## src/rtl/pwr_iso_pkg.sv

```systemverilog
// Shared types and defaults for the power-domain isolation controller.
// Retention save/restore states are only reachable when PWR_ISO_RETENTION_EN is defined.
package pwr_iso_pkg;

    typedef enum logic [2:0] {
        ST_OFF       = 3'd0,
        ST_PU_WAIT   = 3'd1,
        ST_RESTORE   = 3'd2,
        ST_ISO_HOLD  = 3'd3,
        ST_ON        = 3'd4,
        ST_ISO_SETUP = 3'd5,
        ST_SAVE      = 3'd6,
        ST_PD_WAIT   = 3'd7
    } pwr_state_e;

    localparam int DEF_ISO_SETUP_CYC = 4;
    localparam int DEF_ISO_HOLD_CYC  = 4;
    localparam int DEF_ACK_TIMEOUT   = 255;

    function automatic int max3(input int a, input int b, input int c);
        int m;
        m = (a > b) ? a : b;
        return (m > c) ? m : c;
    endfunction

endpackage

```

## src/rtl/pwr_iso_cnt.sv

```systemverilog
// Loadable down-counter with zero flag; saturates at zero.
// One instance is time-shared by the setup, hold and ack-timeout counts.
module pwr_iso_cnt #(
    parameter int W = 8
) (
    input  logic         clk,
    input  logic         rst_n,
    input  logic         load,
    input  logic         dec,
    input  logic [W-1:0] load_val,
    output logic [W-1:0] cnt,
    output logic         zero
);

    always_ff @(posedge clk or negedge rst_n) begin
        if (!rst_n)
            cnt <= '0;
        else if (load)
            cnt <= load_val;
        else if (dec && (cnt != '0))
            cnt <= cnt - W'(1);
    end

    assign zero = (cnt == '0);

endmodule

```

## src/rtl/pwr_iso_ctrl.sv

```systemverilog
// Power-gating sequencer: switch, isolation clamps and optional retention pulses.
// Define PWR_ISO_RETENTION_EN to include the SAVE/RESTORE states and pulses.
module pwr_iso_ctrl
    import pwr_iso_pkg::*;
#(
    parameter int ISO_SETUP_CYC = DEF_ISO_SETUP_CYC,
    parameter int ISO_HOLD_CYC  = DEF_ISO_HOLD_CYC,
    parameter int ACK_TIMEOUT   = DEF_ACK_TIMEOUT
) (
    input  logic clk,
    input  logic rst_n,
    input  logic pu_req,
    input  logic pd_req,
    output logic pwr_sw_en,
    input  logic pwr_sw_ack,
    output logic iso_en,
    output logic save,
    output logic restore,
    output logic busy,
    output logic done,
    output logic err,
    input  logic err_clr
);

    localparam int CW = $clog2(max3(ISO_SETUP_CYC, ISO_HOLD_CYC, ACK_TIMEOUT) + 1);

`ifdef PWR_ISO_RETENTION_EN
    localparam pwr_state_e PU_ACK_NXT   = ST_RESTORE;
    localparam pwr_state_e SETUP_END_NXT = ST_SAVE;
`else
    localparam pwr_state_e PU_ACK_NXT   = ST_ISO_HOLD;
    localparam pwr_state_e SETUP_END_NXT = ST_PD_WAIT;
`endif

    pwr_state_e     state, state_nxt;
    logic           cnt_load, cnt_dec, cnt_zero;
    logic [CW-1:0]  cnt_val, cnt;
    logic           to_evt;
    logic           iso_nxt, sw_nxt, busy_nxt, done_nxt, err_nxt;

    pwr_iso_cnt #(.W(CW)) u_cnt (
        .clk      (clk),
        .rst_n    (rst_n),
        .load     (cnt_load),
        .dec      (cnt_dec),
        .load_val (cnt_val),
        .cnt      (cnt),
        .zero     (cnt_zero)
    );

    always_comb begin
        state_nxt = state;
        case (state)
            ST_OFF:       if (pu_req)     state_nxt = ST_PU_WAIT;
            ST_PU_WAIT:   if (pwr_sw_ack) state_nxt = PU_ACK_NXT;
            ST_RESTORE:                   state_nxt = ST_ISO_HOLD;
            ST_ISO_HOLD:  if (cnt_zero)   state_nxt = ST_ON;
            ST_ON:        if (pd_req)     state_nxt = ST_ISO_SETUP;
            ST_ISO_SETUP: if (cnt_zero)   state_nxt = SETUP_END_NXT;
            ST_SAVE:                      state_nxt = ST_PD_WAIT;
            ST_PD_WAIT:   if (!pwr_sw_ack) state_nxt = ST_OFF;
            default:                      state_nxt = ST_OFF;
        endcase
    end

    // Timeout is loaded with the full count so it fires once, on the cycle the
    // last wait cycle elapses; afterwards the counter sits at zero.
    always_comb begin
        cnt_load = 1'b0;
        cnt_dec  = 1'b0;
        cnt_val  = '0;
        if (state_nxt != state) begin
            case (state_nxt)
                ST_PU_WAIT, ST_PD_WAIT: begin cnt_load = 1'b1; cnt_val = CW'(ACK_TIMEOUT);       end
                ST_ISO_HOLD:            begin cnt_load = 1'b1; cnt_val = CW'(ISO_HOLD_CYC - 1);  end
                ST_ISO_SETUP:           begin cnt_load = 1'b1; cnt_val = CW'(ISO_SETUP_CYC - 1); end
                default:                ;
            endcase
        end else begin
            cnt_dec = !cnt_zero;
        end
    end

    always_comb begin
        to_evt   = (((state == ST_PU_WAIT) && !pwr_sw_ack) ||
                    ((state == ST_PD_WAIT) &&  pwr_sw_ack)) && (cnt == CW'(1));
        iso_nxt  = (state_nxt != ST_ON);
        sw_nxt   = !((state_nxt == ST_OFF) || (state_nxt == ST_PD_WAIT));
        busy_nxt = !((state_nxt == ST_OFF) || (state_nxt == ST_ON));
        done_nxt = ((state_nxt == ST_OFF) || (state_nxt == ST_ON)) && (state_nxt != state);
        err_nxt  = to_evt ? 1'b1 : (err_clr ? 1'b0 : err);
    end

    always_ff @(posedge clk or negedge rst_n) begin
        if (!rst_n)
            state <= ST_OFF;
        else
            state <= state_nxt;
    end

    // Outputs are registered from the next state so they line up with the state register.
    always_ff @(posedge clk or negedge rst_n) begin
        if (!rst_n) begin
            iso_en    <= 1'b1;
            pwr_sw_en <= 1'b0;
            busy      <= 1'b0;
            done      <= 1'b0;
            err       <= 1'b0;
        end else begin
            iso_en    <= iso_nxt;
            pwr_sw_en <= sw_nxt;
            busy      <= busy_nxt;
            done      <= done_nxt;
            err       <= err_nxt;
        end
    end

`ifdef PWR_ISO_RETENTION_EN
    logic save_q, restore_q;

    always_ff @(posedge clk or negedge rst_n) begin
        if (!rst_n) begin
            save_q    <= 1'b0;
            restore_q <= 1'b0;
        end else begin
            save_q    <= (state_nxt == ST_SAVE);
            restore_q <= (state_nxt == ST_RESTORE);
        end
    end

    assign save    = save_q;
    assign restore = restore_q;
`else
    assign save    = 1'b0;
    assign restore = 1'b0;
`endif

    a_iso_when_off: assert property (@(posedge clk) disable iff (!rst_n) (!pwr_sw_en |-> iso_en));

endmodule

```

## config.mk

```make
export PLATFORM = asap7
export DESIGN_NAME = pwr_iso_ctrl
export DESIGN_NICKNAME = d
export VERILOG_FILES = /design/src/rtl/pwr_iso_pkg.sv /design/src/rtl/pwr_iso_cnt.sv /design/src/rtl/pwr_iso_ctrl.sv
export SDC_FILE = /design/constraint.sdc
export NUM_CORES = 1
export LEC_CHECK = 0
export CORE_ASPECT_RATIO = 0.5
export CORE_UTILIZATION = 45
export CORNER = WC
export DETAILED_ROUTE_END_ITERATION = 12
export DONT_BUFFER_PORTS = 1
export GPL_TIMING_DRIVEN = 0
export PLACE_DENSITY = 0.63
export SETUP_SLACK_MARGIN = 5.0
export SLEW_MARGIN = 20
export SYNTH_ARGS = -nofsm -noshare
export SYNTH_HDL_FRONTEND = slang
export SYNTH_SLANG_ARGS = --single-unit
```

## constraint.sdc

```tcl
# times in ps, capacitances in fF
create_clock -name clk -period 470 [get_ports clk]
set_input_delay 47 -clock clk [delete_from_list [all_inputs] [get_ports clk]]
set_output_delay 47 -clock clk [all_outputs]
set_load 5 [all_outputs]
```

Yosys cells after proc, flatten, opt, wreduce, memory -nomap -nowiden --
Index checks and enable logic that the tools add are counted.
Word-level totals: output and inout port bits 7, bits of input ports 6, word-level logic and storage cells 60, flip-flop bits (word level) 16
Operators by class: equality and inequality tests 15, mux-type cells 16, add/subtract/negate cells 1, reduce and logical (&&, ||, !) cells 21
Operator list (number):
- 8-bit 2-to-1 mux | 3
- 3-bit one-hot mux with 8 select lines | 1
- 3-bit equality test (second input constant) | 7
- 3-bit 2-to-1 mux | 6
- 8-bit one-hot mux with 2 select lines | 1
- 3-bit by 2-bit equality test with 1-bit output (second input constant) | 3
- 8-bit by 1-bit equality test with 1-bit output (second input constant) | 1
- 8-bit zero test | 1
- 8-bit nonzero test | 1
- 8-bit by 1-bit subtractor with 8-bit output (second input constant) | 1
- 3-bit by 1-bit equality test with 1-bit output (second input constant) | 2
- 3-bit zero test | 2
- 1-bit logical AND | 5
- 1-bit 2-to-1 mux | 5
- 1-bit zero test | 4
- 2-bit nonzero test | 2
- 2-bit OR reduction | 2
- 4-bit OR reduction | 1
- 1-bit logical OR | 3
- 3-bit inequality test | 1
- 3-bit inequality test (second input constant) | 1

Longest topological paths before layout --
Gate-level depths: netlist of run 1.
depth in word-level cells 8, gate-level depth with buffers 8, mapped depth without buffers 7

Modules after synthesis --
Synthesis of run 1 repeated with hierarchy kept, for this count alone.
Second synthesis, totals: cell total of the unflattened synthesis 128, area total of the unflattened synthesis 15.980 um^2
By module, submodules not included:
- pwr_iso_cnt | cells each 63, sequential area each 3.033 um^2, times used 1, area each 8.238 um^2
- pwr_iso_ctrl | cells each 65, sequential area each 2.654 um^2, times used 1, area each 7.742 um^2

Least setup slack after synthesis of run 1 --
Ideal clock, no wire load.
path kind reg2reg, start point reg u_cnt.cnt[0], end point reg u_cnt.cnt[2], arrival time 431.4 ps, period minus slack after synthesis 465.6 ps, path slack 4.4 ps, path buffers 2, setup time 34.2 ps, data required time 435.8 ps, stages on the path, launching flop included 9, cell sequence DFFASRHQNx1 > AND4x1 > BUFx6f > AND4x1 > AO211x2 > AO21x2 > BUFx6f > AO21x1 > AO22x2
On the way: longest elaborated chain between the ends 8, elaborated cells between the ends (all ways) 24, those cells by class add/sub: 1; eq/ne: 5; mux: 10; reduce/logical: 8
RTL lines:
- from (decl) | RTL line pwr_iso_cnt.sv:11 | output logic [W-1:0] cnt,
- from (signal assigned) | RTL line pwr_iso_cnt.sv:19 | cnt <= load_val;
- from (signal assigned) | RTL line pwr_iso_cnt.sv:21 | cnt <= cnt - W'(1);
- 8-bit zero test | RTL line pwr_iso_cnt.sv:24 | assign zero = (cnt == '0);
- 3-bit 2-to-1 mux, on equally long branches | RTL line pwr_iso_ctrl.sv:59, pwr_iso_ctrl.sv:57
- 3-bit one-hot mux with 8 select lines | RTL line pwr_iso_ctrl.sv:53 | case (state)
- 3-bit equality test, or another cell as far along | RTL line pwr_iso_ctrl.sv:73 | case (state_nxt)
- 2-bit OR reduction or 4-bit OR reduction (tied branches)
- 8-bit one-hot mux with 2 select lines or 1-bit 2-to-1 mux (tied branches) | RTL line pwr_iso_ctrl.sv:73
- 8-bit 2-to-1 mux or 1-bit 2-to-1 mux (tied branches) | RTL line pwr_iso_ctrl.sv:72 | if (state_nxt != state) begin
- 8-bit 2-to-1 mux or 2-bit nonzero test (tied branches)
Several ways; a longest one is shown, not always the timed one. The select of a mux whose other input is x is not followed. A chain may end at the register's enable or synchronous reset.

Final worst setup path of run 1 --
start point reg u_cnt.cnt[3], end point reg u_cnt.cnt[2]
Same word-level chain as after synthesis.

==> results of run 1 <==
area by class of cell:
class,count,area [µm²],share of cell area
tie cells,17,0.744,0.0401
clock buffers,4,0.292,0.0157
multi-input cells,75,8.06,0.435
repair buffers,10,0.729,0.0393
well taps,30,0.875,0.0472
flip-flops and latches,15,5.69,0.307
plain buffers,10,1.05,0.0566
inverters,24,1.11,0.0597
kinds of logic (layout without fill, tap and decap cells):
logic type	after synthesis	in the layout	synth area share
AND/OR/NAND/NOR	38	38	0.234
AO/OA/AOI/OAI	36	36	0.259
buffers and inverters	34	48	0.134
other	2	17	0.00550
flip-flops	15	15	0.357
XOR/XNOR	1	1	0.0101
how the worst max path moves through the flow:
| stage | end | slack [ps] |
|---|---|---|
| after global routing | u_cnt.cnt[3] | 5 |
| final | u_cnt.cnt[2] | 13 |
| after floorplan | u_cnt.cnt[2] | 6 |
| after global placement | u_cnt.cnt[3] | -17 |
| after CTS | u_cnt.cnt[3] | 8 |
| after detailed placement | u_cnt.cnt[3] | -16 |
cells in the mapped netlist, types with 2 or more instances:
master,instances,area share
INVx1,22,0.060
AND5x1,2,0.015
NAND2x1,8,0.044
AND3x1,4,0.022
OA21x2,4,0.026
AO22x2,5,0.046
OR2x2,3,0.016
AO21x1,15,0.082
AO221x1,2,0.018
BUFx2,5,0.023
AND4x1,4,0.026
NAND3x1,2,0.020
AOI21x1,5,0.037
OR3x1,3,0.016
NOR2x1,4,0.022
AND2x2,5,0.027
BUFx6f,3,0.027
DFFASRHQNx1,15,0.36
critical path: stages (launching register included):
cell	delay, ps
DFFASRHQNx1	104
AND4x1	57
BUFx6f	36
AND4x1	49
AO211x2	50
AO21x2	39
BUFx6f	34
AO21x1	30
AO22x2	32
registers in the layout, summed over array words and instances, names as in the netlist:
signal,flops
u_cnt.cnt,8
state,3
done,1
err,1
iso_en,1
pwr_sw_en,1
power by group through the flow:
stage	logic [µW]	registers, µW	clock network, µW
2_1_floorplan	105	51.0	0
3_3_place_gp	114	52.3	0
3_5_place_dp	114	52.4	0
4_1_cts	125	47.8	16.3
5_1_grt	133	48.3	17.3
6_report	127	47.9	16.1
stage by stage:
stage	total power (µW)	std cells	utilization
after detailed placement	167	171	0.514
after global placement	166	171	0.514
after floorplan	156	141	-
after CTS	189	184	0.542
after global routing	199	185	0.547
final	191	185	0.547
metal layers:
layer	part of all wire	up-vias	global-route usage
M7	0	-	0
M6	0	0	0
M5	0.029	0	0.0152
M4	0.065	9	0.0237
M3	0.45	51	0.106
M2	0.46	625	0.130
M1	-	457	-
timing repair:
action                                  4_1_cts  5_1_grt
setup buffers                                 7        1
endpoints found under the setup margin        5        6
hold buffers                                  2        0
endpoints found under the hold margin        15        0
resized for setup                             0        2
==> impl_metrics.py, run 1 <==
metrics = {
    "cts": {
        "root_buffer": "BUFx2",
        "cts_buffers": 3,
        "clkTransAtPathRegs_ps": 43,
        "cts_max_level": 1,
        "clock_latency_ps": 64,
        "cts_tree": "built",
        "cts_buffer_depth": 2,
        "numClockSinks": 15,
    },
    "final_layout": {
        "area_growth_pct": 16.6,
        "final_common_cell": "INVx1",
        "fillers": 206,
        "postLayoutCellArea_um2": 18.5,
        "final_cell_mix": "22 x INVx1, 19 x BUFx2, 15 x AO21x1, 15 x DFFASRHQNx1, 15 x TIEHIx1",
        "drive_gt1_frac": 0.323,
        "antenna_cells": 0,
        "nets": 162,
    },
    "route": {
        "wl_m4_um": 18,
        "detail_route.iter0.violations": 26,
        "drc": 0,
        "ant_nets": 0,
        "routed-via-count": 1142,
        "dr.pass1.iters": 2,
        "routed_wl_um": 279,
        "vias_per_cell": 6.17,
        "wire_per_inst_um": 1.51,
        "dr_wl_m3_um": 125,
        "m2_length_um": 127,
    },
    "sta": {
        "finalSetupViolCount": 0,
        "skew_ps": 5.65,
        "fin_crit_sh": 0.971,
        "fin_ws_ps": 13.4,
        "worst_pin_slew_ps": 104,
        "setup_tns_ps": 0,
        "final_hold_viol_count": 0,
        "fin_hold_ws_ps": 9.92,
        "grt_setup_unrepaired": "false",
        "timing.fmax_mhz": 2190,
        "period_minus_slack_ps": 457,
        "slew_headroom": 0.675,
        "slew_violations": 0,
    },
    "logic_synthesis": {
        "synthCells": 126,
        "synth.avg_cell_area_um2": 0.126,
        "synth-seq-cells": 15,
        "synth_flop_cell": "DFFASRHQNx1",
        "netlist-cell-type-count": 33,
        "syn_area_um2": 15.9,
        "yosysWarnings": 1,
        "seq_area_frac_synth": 0.357,
        "ys_async_sr_fraction": 1.00,
    },
    "die": {
        "die_height_um": 6.20,
        "io_pins": 13,
        "start_util": 0.469,
        "fp.dieW_um": 10.4,
        "row_count": 15,
        "core_um2": 33.9,
        "die_area_um2": 64.6,
    },
    "global_routing": {
        "grt_pass1_vias": 998,
        "grt_first_pass_wirelength_um": 448,
        "grt_max_degree": 16,
        "gr-usage-all-layers": 0.0564,
        "grt-ovfl-total": 0,
    },
    "setup_path": {
        "setup.worst_path.start": "u_cnt.cnt[3]",
        "reg2reg_from": "u_cnt.cnt[3]",
        "worst_setup_path_end_kind": "flop",
        "critPathKind": "reg2reg",
        "r2r_slack_ps": 13,
        "rr_worst_depth": 8,
        "critPathLaunchType": "flop",
        "cp.required_ps": 510,
        "reg2reg_to": "u_cnt.cnt[2]",
        "arrival_ps": 497,
        "worstPathMaxFanout": 10,
    },
    "placed_design": {
        "dpl_cell_area_um2": 17.4,
        "io_buffers": 0,
        "place.gp.congestion": 0.528,
        "hpwl_um": 199,
        "dp_slack_ps": -16.1,
    },
    "pwr": {
        "power_switching_uw": 81.1,
        "power_density_mw_per_mm2": 10300,
        "pwr-share-seq": 0.250,
        "p_clk_frac": 0.084,
        "swShare": 0.424,
        "ir_drop_mv": 2.37,
        "p_int_uw": 110,
        "static-leakage-power_uw": 0.192,
        "combPwrFrac": 0.666,
    },
    "status": {
        "outcome": "finished, final reports clean",
    },
    "flow_run": {
        "drv_cap": 0,
    },
    "hold_path": {
        "hp-class": "in2async",
    },
}
Note: power is estimated with default switching activity, not from simulation.
==> run 2, diff against run 1 <==
--- a/config.mk
+++ b/config.mk
@@ -5,6 +5,7 @@
 export SDC_FILE = /design/constraint.sdc
 export NUM_CORES = 1
 export LEC_CHECK = 0
+export ABC_AREA = 1
 export CORE_ASPECT_RATIO = 0.5
 export CORE_UTILIZATION = 45
 export CORNER = WC
==> run 2 against run 1 <==
The run now ends with negative setup slack unresolved. Utilization grew 7.5 points. Clock skew grew 2.5 ps. Non-clock buffer count grew 28. Maximum frequency shrank 7.0%. Die area grew 8.0%. Flip-flop and latch count is the same. Final area grew 28%. Highest routed layer unchanged.
==> impl_metrics.py, run 2 <==
metrics = {
    "setup_path": {
        "cp.required_ps": 508,
        "critPathLaunchType": "flop",
        "worst_setup_path_end_kind": "flop",
        "worstPathMaxFanout": 5,
        "crit_family": "simple AND/OR/NAND/NOR gates",
        "cp_slowest_cell": "DFFASRHQNx1",
        "cp_cell_sequence": "NAND2x2 -> NOR2x2 -> NAND3x2 -> AOI21x1 -> NAND2x2 -> BUFx3 -> OAI21x1 -> BUFx3 -> OAI21x1 -> BUFx6f -> NAND2x1 -> NAND2x1",
        "crit_buf_inv": 3,
        "arrival_ps": 529,
        "cpPeakStageDelay_ps": 119,
        "critPathKind": "reg2reg",
    },
    "logic_synthesis": {
        "synthCells": 144,
        "yosysWarnings": 1,
        "synth-seq-cells": 15,
        "synth_compound_area_frac": 0.150,
        "synth-xor-area-share": 0.0455,
        "yosysMostFrequentCell": "NAND2x1",
        "synthSimpleGateAreaFrac": 0.379,
        "syn_area_um2": 17.6,
        "synth_flop_cell": "DFFASRHQNx1",
        "synth_common_cells": "45 x NAND2x1, 19 x INVx1, 15 x DFFASRHQNx1, 11 x OAI21x1, 9 x NOR2x1",
        "synthAdderAreaFrac": 0,
        "ys_async_sr_fraction": 1.00,
        "synth_comb_area_leader": "simple AND/OR/NAND/NOR gates",
        "yosysTopAreaCellShare": 0.322,
        "netlist-cell-type-count": 26,
        "seq_area_frac_synth": 0.322,
        "yosys-top-cells-area": "DFFASRHQNx1 32%, NAND2x1 22%, OAI21x1 7.3%",
        "synth_top_area_cell": "DFFASRHQNx1",
        "synth.avg_cell_area_um2": 0.123,
    },
    "placed_design": {
        "place.gp.congestion": 0.515,
        "io_buffers": 0,
        "hpwl_um": 205,
        "dp_cells": 191,
    },
    "sta": {
        "period_minus_slack_ps": 491,
        "fin_ws_ps": -21.0,
        "fin_crit_sh": 1.04,
        "fin_hold_ws_ps": 3.49,
        "final_hold_viol_count": 0,
        "finalSetupViolCount": 7,
        "setup_tns_ps": -118,
        "slew_violations": 0,
        "grt_setup_unrepaired": "true",
        "skew_ps": 8.12,
        "worst_pin_slew_ps": 107,
        "slew_headroom": 0.666,
        "timing.fmax_mhz": 2040,
    },
    "route": {
        "drc": 0,
        "vias_per_cell": 5.49,
        "dr_wl_m3_um": 162,
        "routed-via-count": 1301,
        "dr.pass1.iters": 3,
        "wl_m4_um": 23,
        "m2_length_um": 126,
        "wire_per_inst_um": 1.35,
        "detail_route.iter0.violations": 43,
        "routed_wl_um": 321,
        "ant_nets": 0,
    },
    "global_routing": {
        "grt_max_degree": 16,
        "gr-usage-all-layers": 0.0599,
        "grt_pass1_vias": 1230,
        "grt-ovfl-total": 0,
        "grt_first_pass_wirelength_um": 538,
    },
    "die": {
        "die_area_um2": 69.8,
        "core_um2": 38.0,
        "fp.dieW_um": 10.9,
        "start_util": 0.464,
        "die_height_um": 6.43,
        "row_count": 16,
        "io_pins": 13,
    },
    "cts": {
        "cts_tree": "built",
        "root_buffer": "BUFx2",
        "clkTransAtPathRegs_ps": 50,
        "cts_buffer_depth": 2,
        "cts_max_level": 1,
        "numClockSinks": 15,
        "clock_latency_ps": 67,
        "cts_buffers": 3,
    },
    "final_layout": {
        "antenna_cells": 0,
        "final_cell_mix": "45 x NAND2x1, 31 x BUFx2, 18 x INVx1",
        "final_common_cell": "NAND2x1",
        "nets": 212,
        "largest_reg_flops": 8,
        "drive_gt1_frac": 0.366,
        "top_register": "u_cnt.cnt",
        "top_regs": "u_cnt.cnt: 8 flops, state: 3 flops",
        "final_core_util": 0.622,
        "final_cell_count_no_fill": 237,
        "area_growth_pct": 34.1,
    },
    "status": {
        "outcome": "finished, violations left",
        "violations": "negative setup slack",
    },
    "flow_run": {
        "drv_cap": 0,
    },
    "hold_path": {
        "hp-class": "in2async",
    },
}
-- run 2: changes by cell type in the layout (fill, tap and decap cells not counted), sizes merged, moves of 4 or more --
cell | previous run | this run
NOR2 | 4 | 11
XOR2 | 1 | 5
OR2 | 4 | 0
BUF | 24 | 52
AND4 | 5 | 1
AO22 | 5 | 0
NAND2 | 8 | 51
OAI21 | 1 | 11
AO21 | 16 | 5
-- run 2: path summary, 6_finish.rpt --
kind / slack, ps / end / from / cells after the start
worst max register to register: -21 / u_cnt.cnt[5] / u_cnt.cnt[1] / 12
worst max-delay path: -21 / u_cnt.cnt[5] / u_cnt.cnt[1] / 12
max in group asynchronous: 405 / iso_en / rst_n / 2
worst min-delay path: 3 / state[1] / rst_n / 2
min in group clk: 6 / err / err_clr / 3
worst min register to register: 120 / u_cnt.cnt[3] / u_cnt.cnt[3] / 3
-- run 2: cell families (layout without fill, tap and decap cells) --
kind of cell / count (synthesis) / in the layout
flip-flops: 15 / 15
other: 2 / 17
AND/OR/NAND/NOR: 69 / 69
buffers and inverters: 29 / 75
AO/OA/AOI/OAI: 24 / 24
XOR/XNOR: 5 / 5
-- run 2: what timing repair did --
action | CTS | global route
setup buffers | 31 | 9
pin swaps | 24 | 10
gates cloned | 0 | 0
setup endpoints to repair | 8 | 8
gates resized for setup | 8 | 9
hold buffers | 2 | 0
hold endpoints to repair | 15 | 0
-- run 2: per-layer routing --
layer | vias up | global-route usage | share of wire
M7 | - | 0 | 0
M4 | 8 | 0.0175 | 0.072
M2 | 706 | 0.132 | 0.39
M3 | 49 | 0.125 | 0.50
M6 | 0 | 0 | 0
M1 | 538 | - | -
M5 | 0 | 0.0149 | 0.028
-- run 2: through the flow --
stage,worst slack (ps),instance area (µm²)
3_3_place_gp,-121,19.2
6_report,-21.0,23.7
3_5_place_dp,-129,19.2
5_1_grt,-34.9,23.7
4_1_cts,-19.9,22.6
2_1_floorplan,-61.2,18.3
-- run 2: area by class of cell --
cell class | count | area (µm²)
fillers | 211 | 14.4
inverters | 23 | 1.24
plain buffers | 6 | 0.583
multi-input cells | 98 | 10.4
well taps | 32 | 0.933
repair buffers | 42 | 3.67
tie cells | 17 | 0.744
clock buffers | 4 | 0.423
flip-flops and latches | 15 | 5.69
-- run 2: worst register-to-register path, stage delays in order (launching register included) --
cell         delay, ps
DFFASRHQNx1        119
NAND2x2             33
NOR2x2              32
NAND3x2             35
AOI21x1             38
NAND2x2             28
BUFx3               31
OAI21x1             21
BUFx3               36
OAI21x1             16
BUFx6f              37
NAND2x1             18
NAND2x1             19
Power of run 2 is left out: the tool's default activity adds up to more than one toggle a clock period on the data nets, which glitch-free logic cannot reach.
==> run 3, diff against run 2 <==
--- a/config.mk
+++ b/config.mk
@@ -5,15 +5,14 @@
 export SDC_FILE = /design/constraint.sdc
 export NUM_CORES = 1
 export LEC_CHECK = 0
-export ABC_AREA = 1
 export CORE_ASPECT_RATIO = 0.5
 export CORE_UTILIZATION = 45
 export CORNER = WC
 export DETAILED_ROUTE_END_ITERATION = 12
 export DONT_BUFFER_PORTS = 1
-export GPL_TIMING_DRIVEN = 0
 export PLACE_DENSITY = 0.63
 export SETUP_SLACK_MARGIN = 5.0
+export SKIP_LAST_GASP = 1
 export SLEW_MARGIN = 20
 export SYNTH_ARGS = -nofsm -noshare
 export SYNTH_HDL_FRONTEND = slang
==> run 3 against run 2 <==
The run now ends clean. Non-clock buffer count shrank 27. Count of clock-buffer cells in the layout stayed put. Utilization decreased by 7.8 points. Hold slack better by 2.0 ps. Register-to-register slack better by 42 ps. Global-route usage up 0.26 points. Worst setup slack improved by 42 ps. Wire length is 4.0% lower. Final area fell by 22%. Critical endpoint is now u_cnt.cnt[2]. Die area fell by 7.4%. Final cell count fell by 21%. First-iteration DRC count shrank 35%.
==> impl_metrics.py, run 3 (synthesized netlist as in run 1, its figures left out) <==
metrics = {
    "final_layout": {
        "antenna_cells": 0,
        "regArea_um2": 5.69,
        "final_cell_mix": "23 x BUFx2, 22 x INVx1, 15 x AO21x1, 15 x DFFASRHQNx1, 15 x TIEHIx1",
        "area_growth_pct": 16.0,
        "top_regs": "u_cnt.cnt: 8 flops, state: 3 flops",
        "multi_input_area_um2": 8.19,
        "largest_reg_flops": 8,
        "top_register": "u_cnt.cnt",
        "final_common_cell": "BUFx2",
        "nets": 164,
        "drive_gt1_frac": 0.344,
        "fillers": 206,
    },
    "setup_path": {
        "path_depth": 7,
        "rr_worst_depth": 7,
        "worst_setup_path_end_kind": "flop",
        "reg2reg_to": "u_cnt.cnt[2]",
        "reg2reg_from": "state[1]",
        "critPathLaunchType": "flop",
        "cp_cell_sequence": "OR2x2 -> NAND3x1 -> AO221x1 -> BUFx3 -> AO21x2 -> AO21x1 -> AO22x2",
        "cp_slowest_cell": "DFFASRHQNx1",
        "cpPeakStageDelay_ps": 132,
        "arrival_ps": 487,
        "critPathKind": "reg2reg",
        "worstPathMaxFanout": 6,
        "crit_buf_inv": 1,
        "crit_family": "compound AO/OA/AOI/OAI gates",
        "cp.required_ps": 508,
        "r2r_slack_ps": 21,
    },
    "pwr": {
        "static-leakage-power_uw": 0.182,
        "power_density_mw_per_mm2": 10400,
        "pwr-share-seq": 0.263,
        "power_switching_uw": 82.8,
        "ir_drop_mv": 2.10,
        "swShare": 0.431,
        "p_int_uw": 109,
        "finalPower_uw": 192,
        "p_clk_frac": 0.088,
        "combPwrFrac": 0.649,
    },
    "cts": {
        "root_buffer": "BUFx2",
        "cts_tree": "built",
        "cts_buffers": 3,
        "cts_buffer_depth": 2,
        "numClockSinks": 15,
        "clock_latency_ps": 66,
        "clkTransAtPathRegs_ps": 46,
        "cts_max_level": 1,
    },
    "route": {
        "drc": 0,
        "detail_route.iter0.violations": 28,
        "routed_wl_um": 308,
        "dr.pass1.iters": 2,
        "routed-via-count": 1232,
        "vias_per_cell": 6.59,
        "wire_per_inst_um": 1.65,
        "ant_nets": 0,
    },
    "hold_path": {
        "min-delay-start": "err_clr",
        "worstHoldPathCells": 3,
        "hp-class": "in2reg",
        "hold_end": "err",
    },
    "sta": {
        "period_minus_slack_ps": 449,
        "setup_tns_ps": 0,
        "slew_violations": 0,
        "finalSetupViolCount": 0,
        "grt_setup_unrepaired": "false",
        "worst_pin_slew_ps": 111,
        "final_hold_viol_count": 0,
        "skew_ps": 6.80,
        "fin_crit_sh": 0.955,
        "timing.fmax_mhz": 2230,
        "slew_headroom": 0.654,
    },
    "flow_run": {
        "drv_cap": 0,
    },
    "die": {
        "row_count": 15,
        "start_util": 0.469,
        "io_pins": 13,
        "die_height_um": 6.20,
        "core_um2": 33.9,
        "die_area_um2": 64.6,
        "fp.dieW_um": 10.4,
    },
    "global_routing": {
        "grt_first_pass_wirelength_um": 498,
        "grt_max_degree": 16,
        "grt-ovfl-total": 0,
        "grt_pass1_vias": 1076,
        "gr-usage-all-layers": 0.0625,
    },
    "placed_design": {
        "io_buffers": 0,
        "hpwl_um": 227,
        "place.gp.congestion": 0.516,
    },
    "status": {
        "outcome": "finished, final reports clean",
    },
}
[run 3: changes by cell type in the layout (fill, tap and decap cells not counted), moves of 5 or more]
| cell | delta |
|---|---|
| NAND2x1 | -38 |
| NAND2x2 | -5 |
| OAI21x1 | -10 |
| AO22x2 | +5 |
| BUFx3 | -10 |
| BUFx6f | -8 |
| BUFx2 | -8 |
| AO21x1 | +10 |
[run 3: tightest hold or removal path, delay by kind of cell]
family	cells	cell delay [ps]
AOI/OAI and AO/OA	1	27
buffers and inverters	2	27
[run 3: layout make-up]
| class | instances | area share |
|---|---|---|
| Tie cell | 17 | 0.0403 |
| Timing Repair Buffer | 21 | 0.0845 |
| Tap cell | 30 | 0.0474 |
| Clock buffer | 4 | 0.0158 |
| Multi-Input combinational cell | 76 | 0.444 |
| Sequential cell | 15 | 0.308 |
| Inverter | 24 | 0.0600 |
[run 3: stage by stage]
| step | hold WS, ps | instances | cell area, µm² | util | worst slack, ps |
|---|---|---|---|---|---|
| after floorplan | 4.16 | 141 | 16.6 | - | 5.60 |
| after global placement | 6.75 | 175 | 17.4 | 0.514 | 12.5 |
| after detailed placement | 7.12 | 175 | 17.4 | 0.514 | 10.4 |
| after CTS | 4.55 | 183 | 18.0 | 0.532 | 10.6 |
| after global routing | 1.87 | 187 | 18.5 | 0.545 | 8.17 |
| final | 5.47 | 187 | 18.5 | 0.545 | 21.2 |
[run 3: repair_timing]
action	CTS	global route
setup endpoints to repair	4	5
setup buffers	1	3
hold endpoints to repair	16	0
cloned	0	1
hold buffers	3	0
pin swaps	0	3
gates resized for setup	0	4
[run 3: worst max path at each step]
| stage | start | to |
|---|---|---|
| 2_1_floorplan | u_cnt.cnt[0] | u_cnt.cnt[2] |
| 3_3_place_gp | state[1] | u_cnt.cnt[4] |
| 3_5_place_dp | state[1] | u_cnt.cnt[4] |
| 4_1_cts | u_cnt.cnt[7] | u_cnt.cnt[2] |
| 5_1_grt | state[1] | u_cnt.cnt[4] |
| 6_report | state[1] | u_cnt.cnt[2] |
[run 3: power by group through the flow]
stage	clock (µW)	sequential, µW	combinational [µW]
finish	16.8	50.6	125
global route	17.9	51.3	131
CTS	16.9	50.2	118
detailed placement	0	51.4	115
global placement	0	51.3	115
floorplan	0	51.0	105
[run 3: layer usage]
layer	vias to the layer above	GRT usage	routed length (µm)
M7	-	0	0
M6	0	0	0
M5	0	0.0159	6
M4	7	0.0280	36
M3	95	0.117	140
M2	667	0.144	123
M1	463	-	-
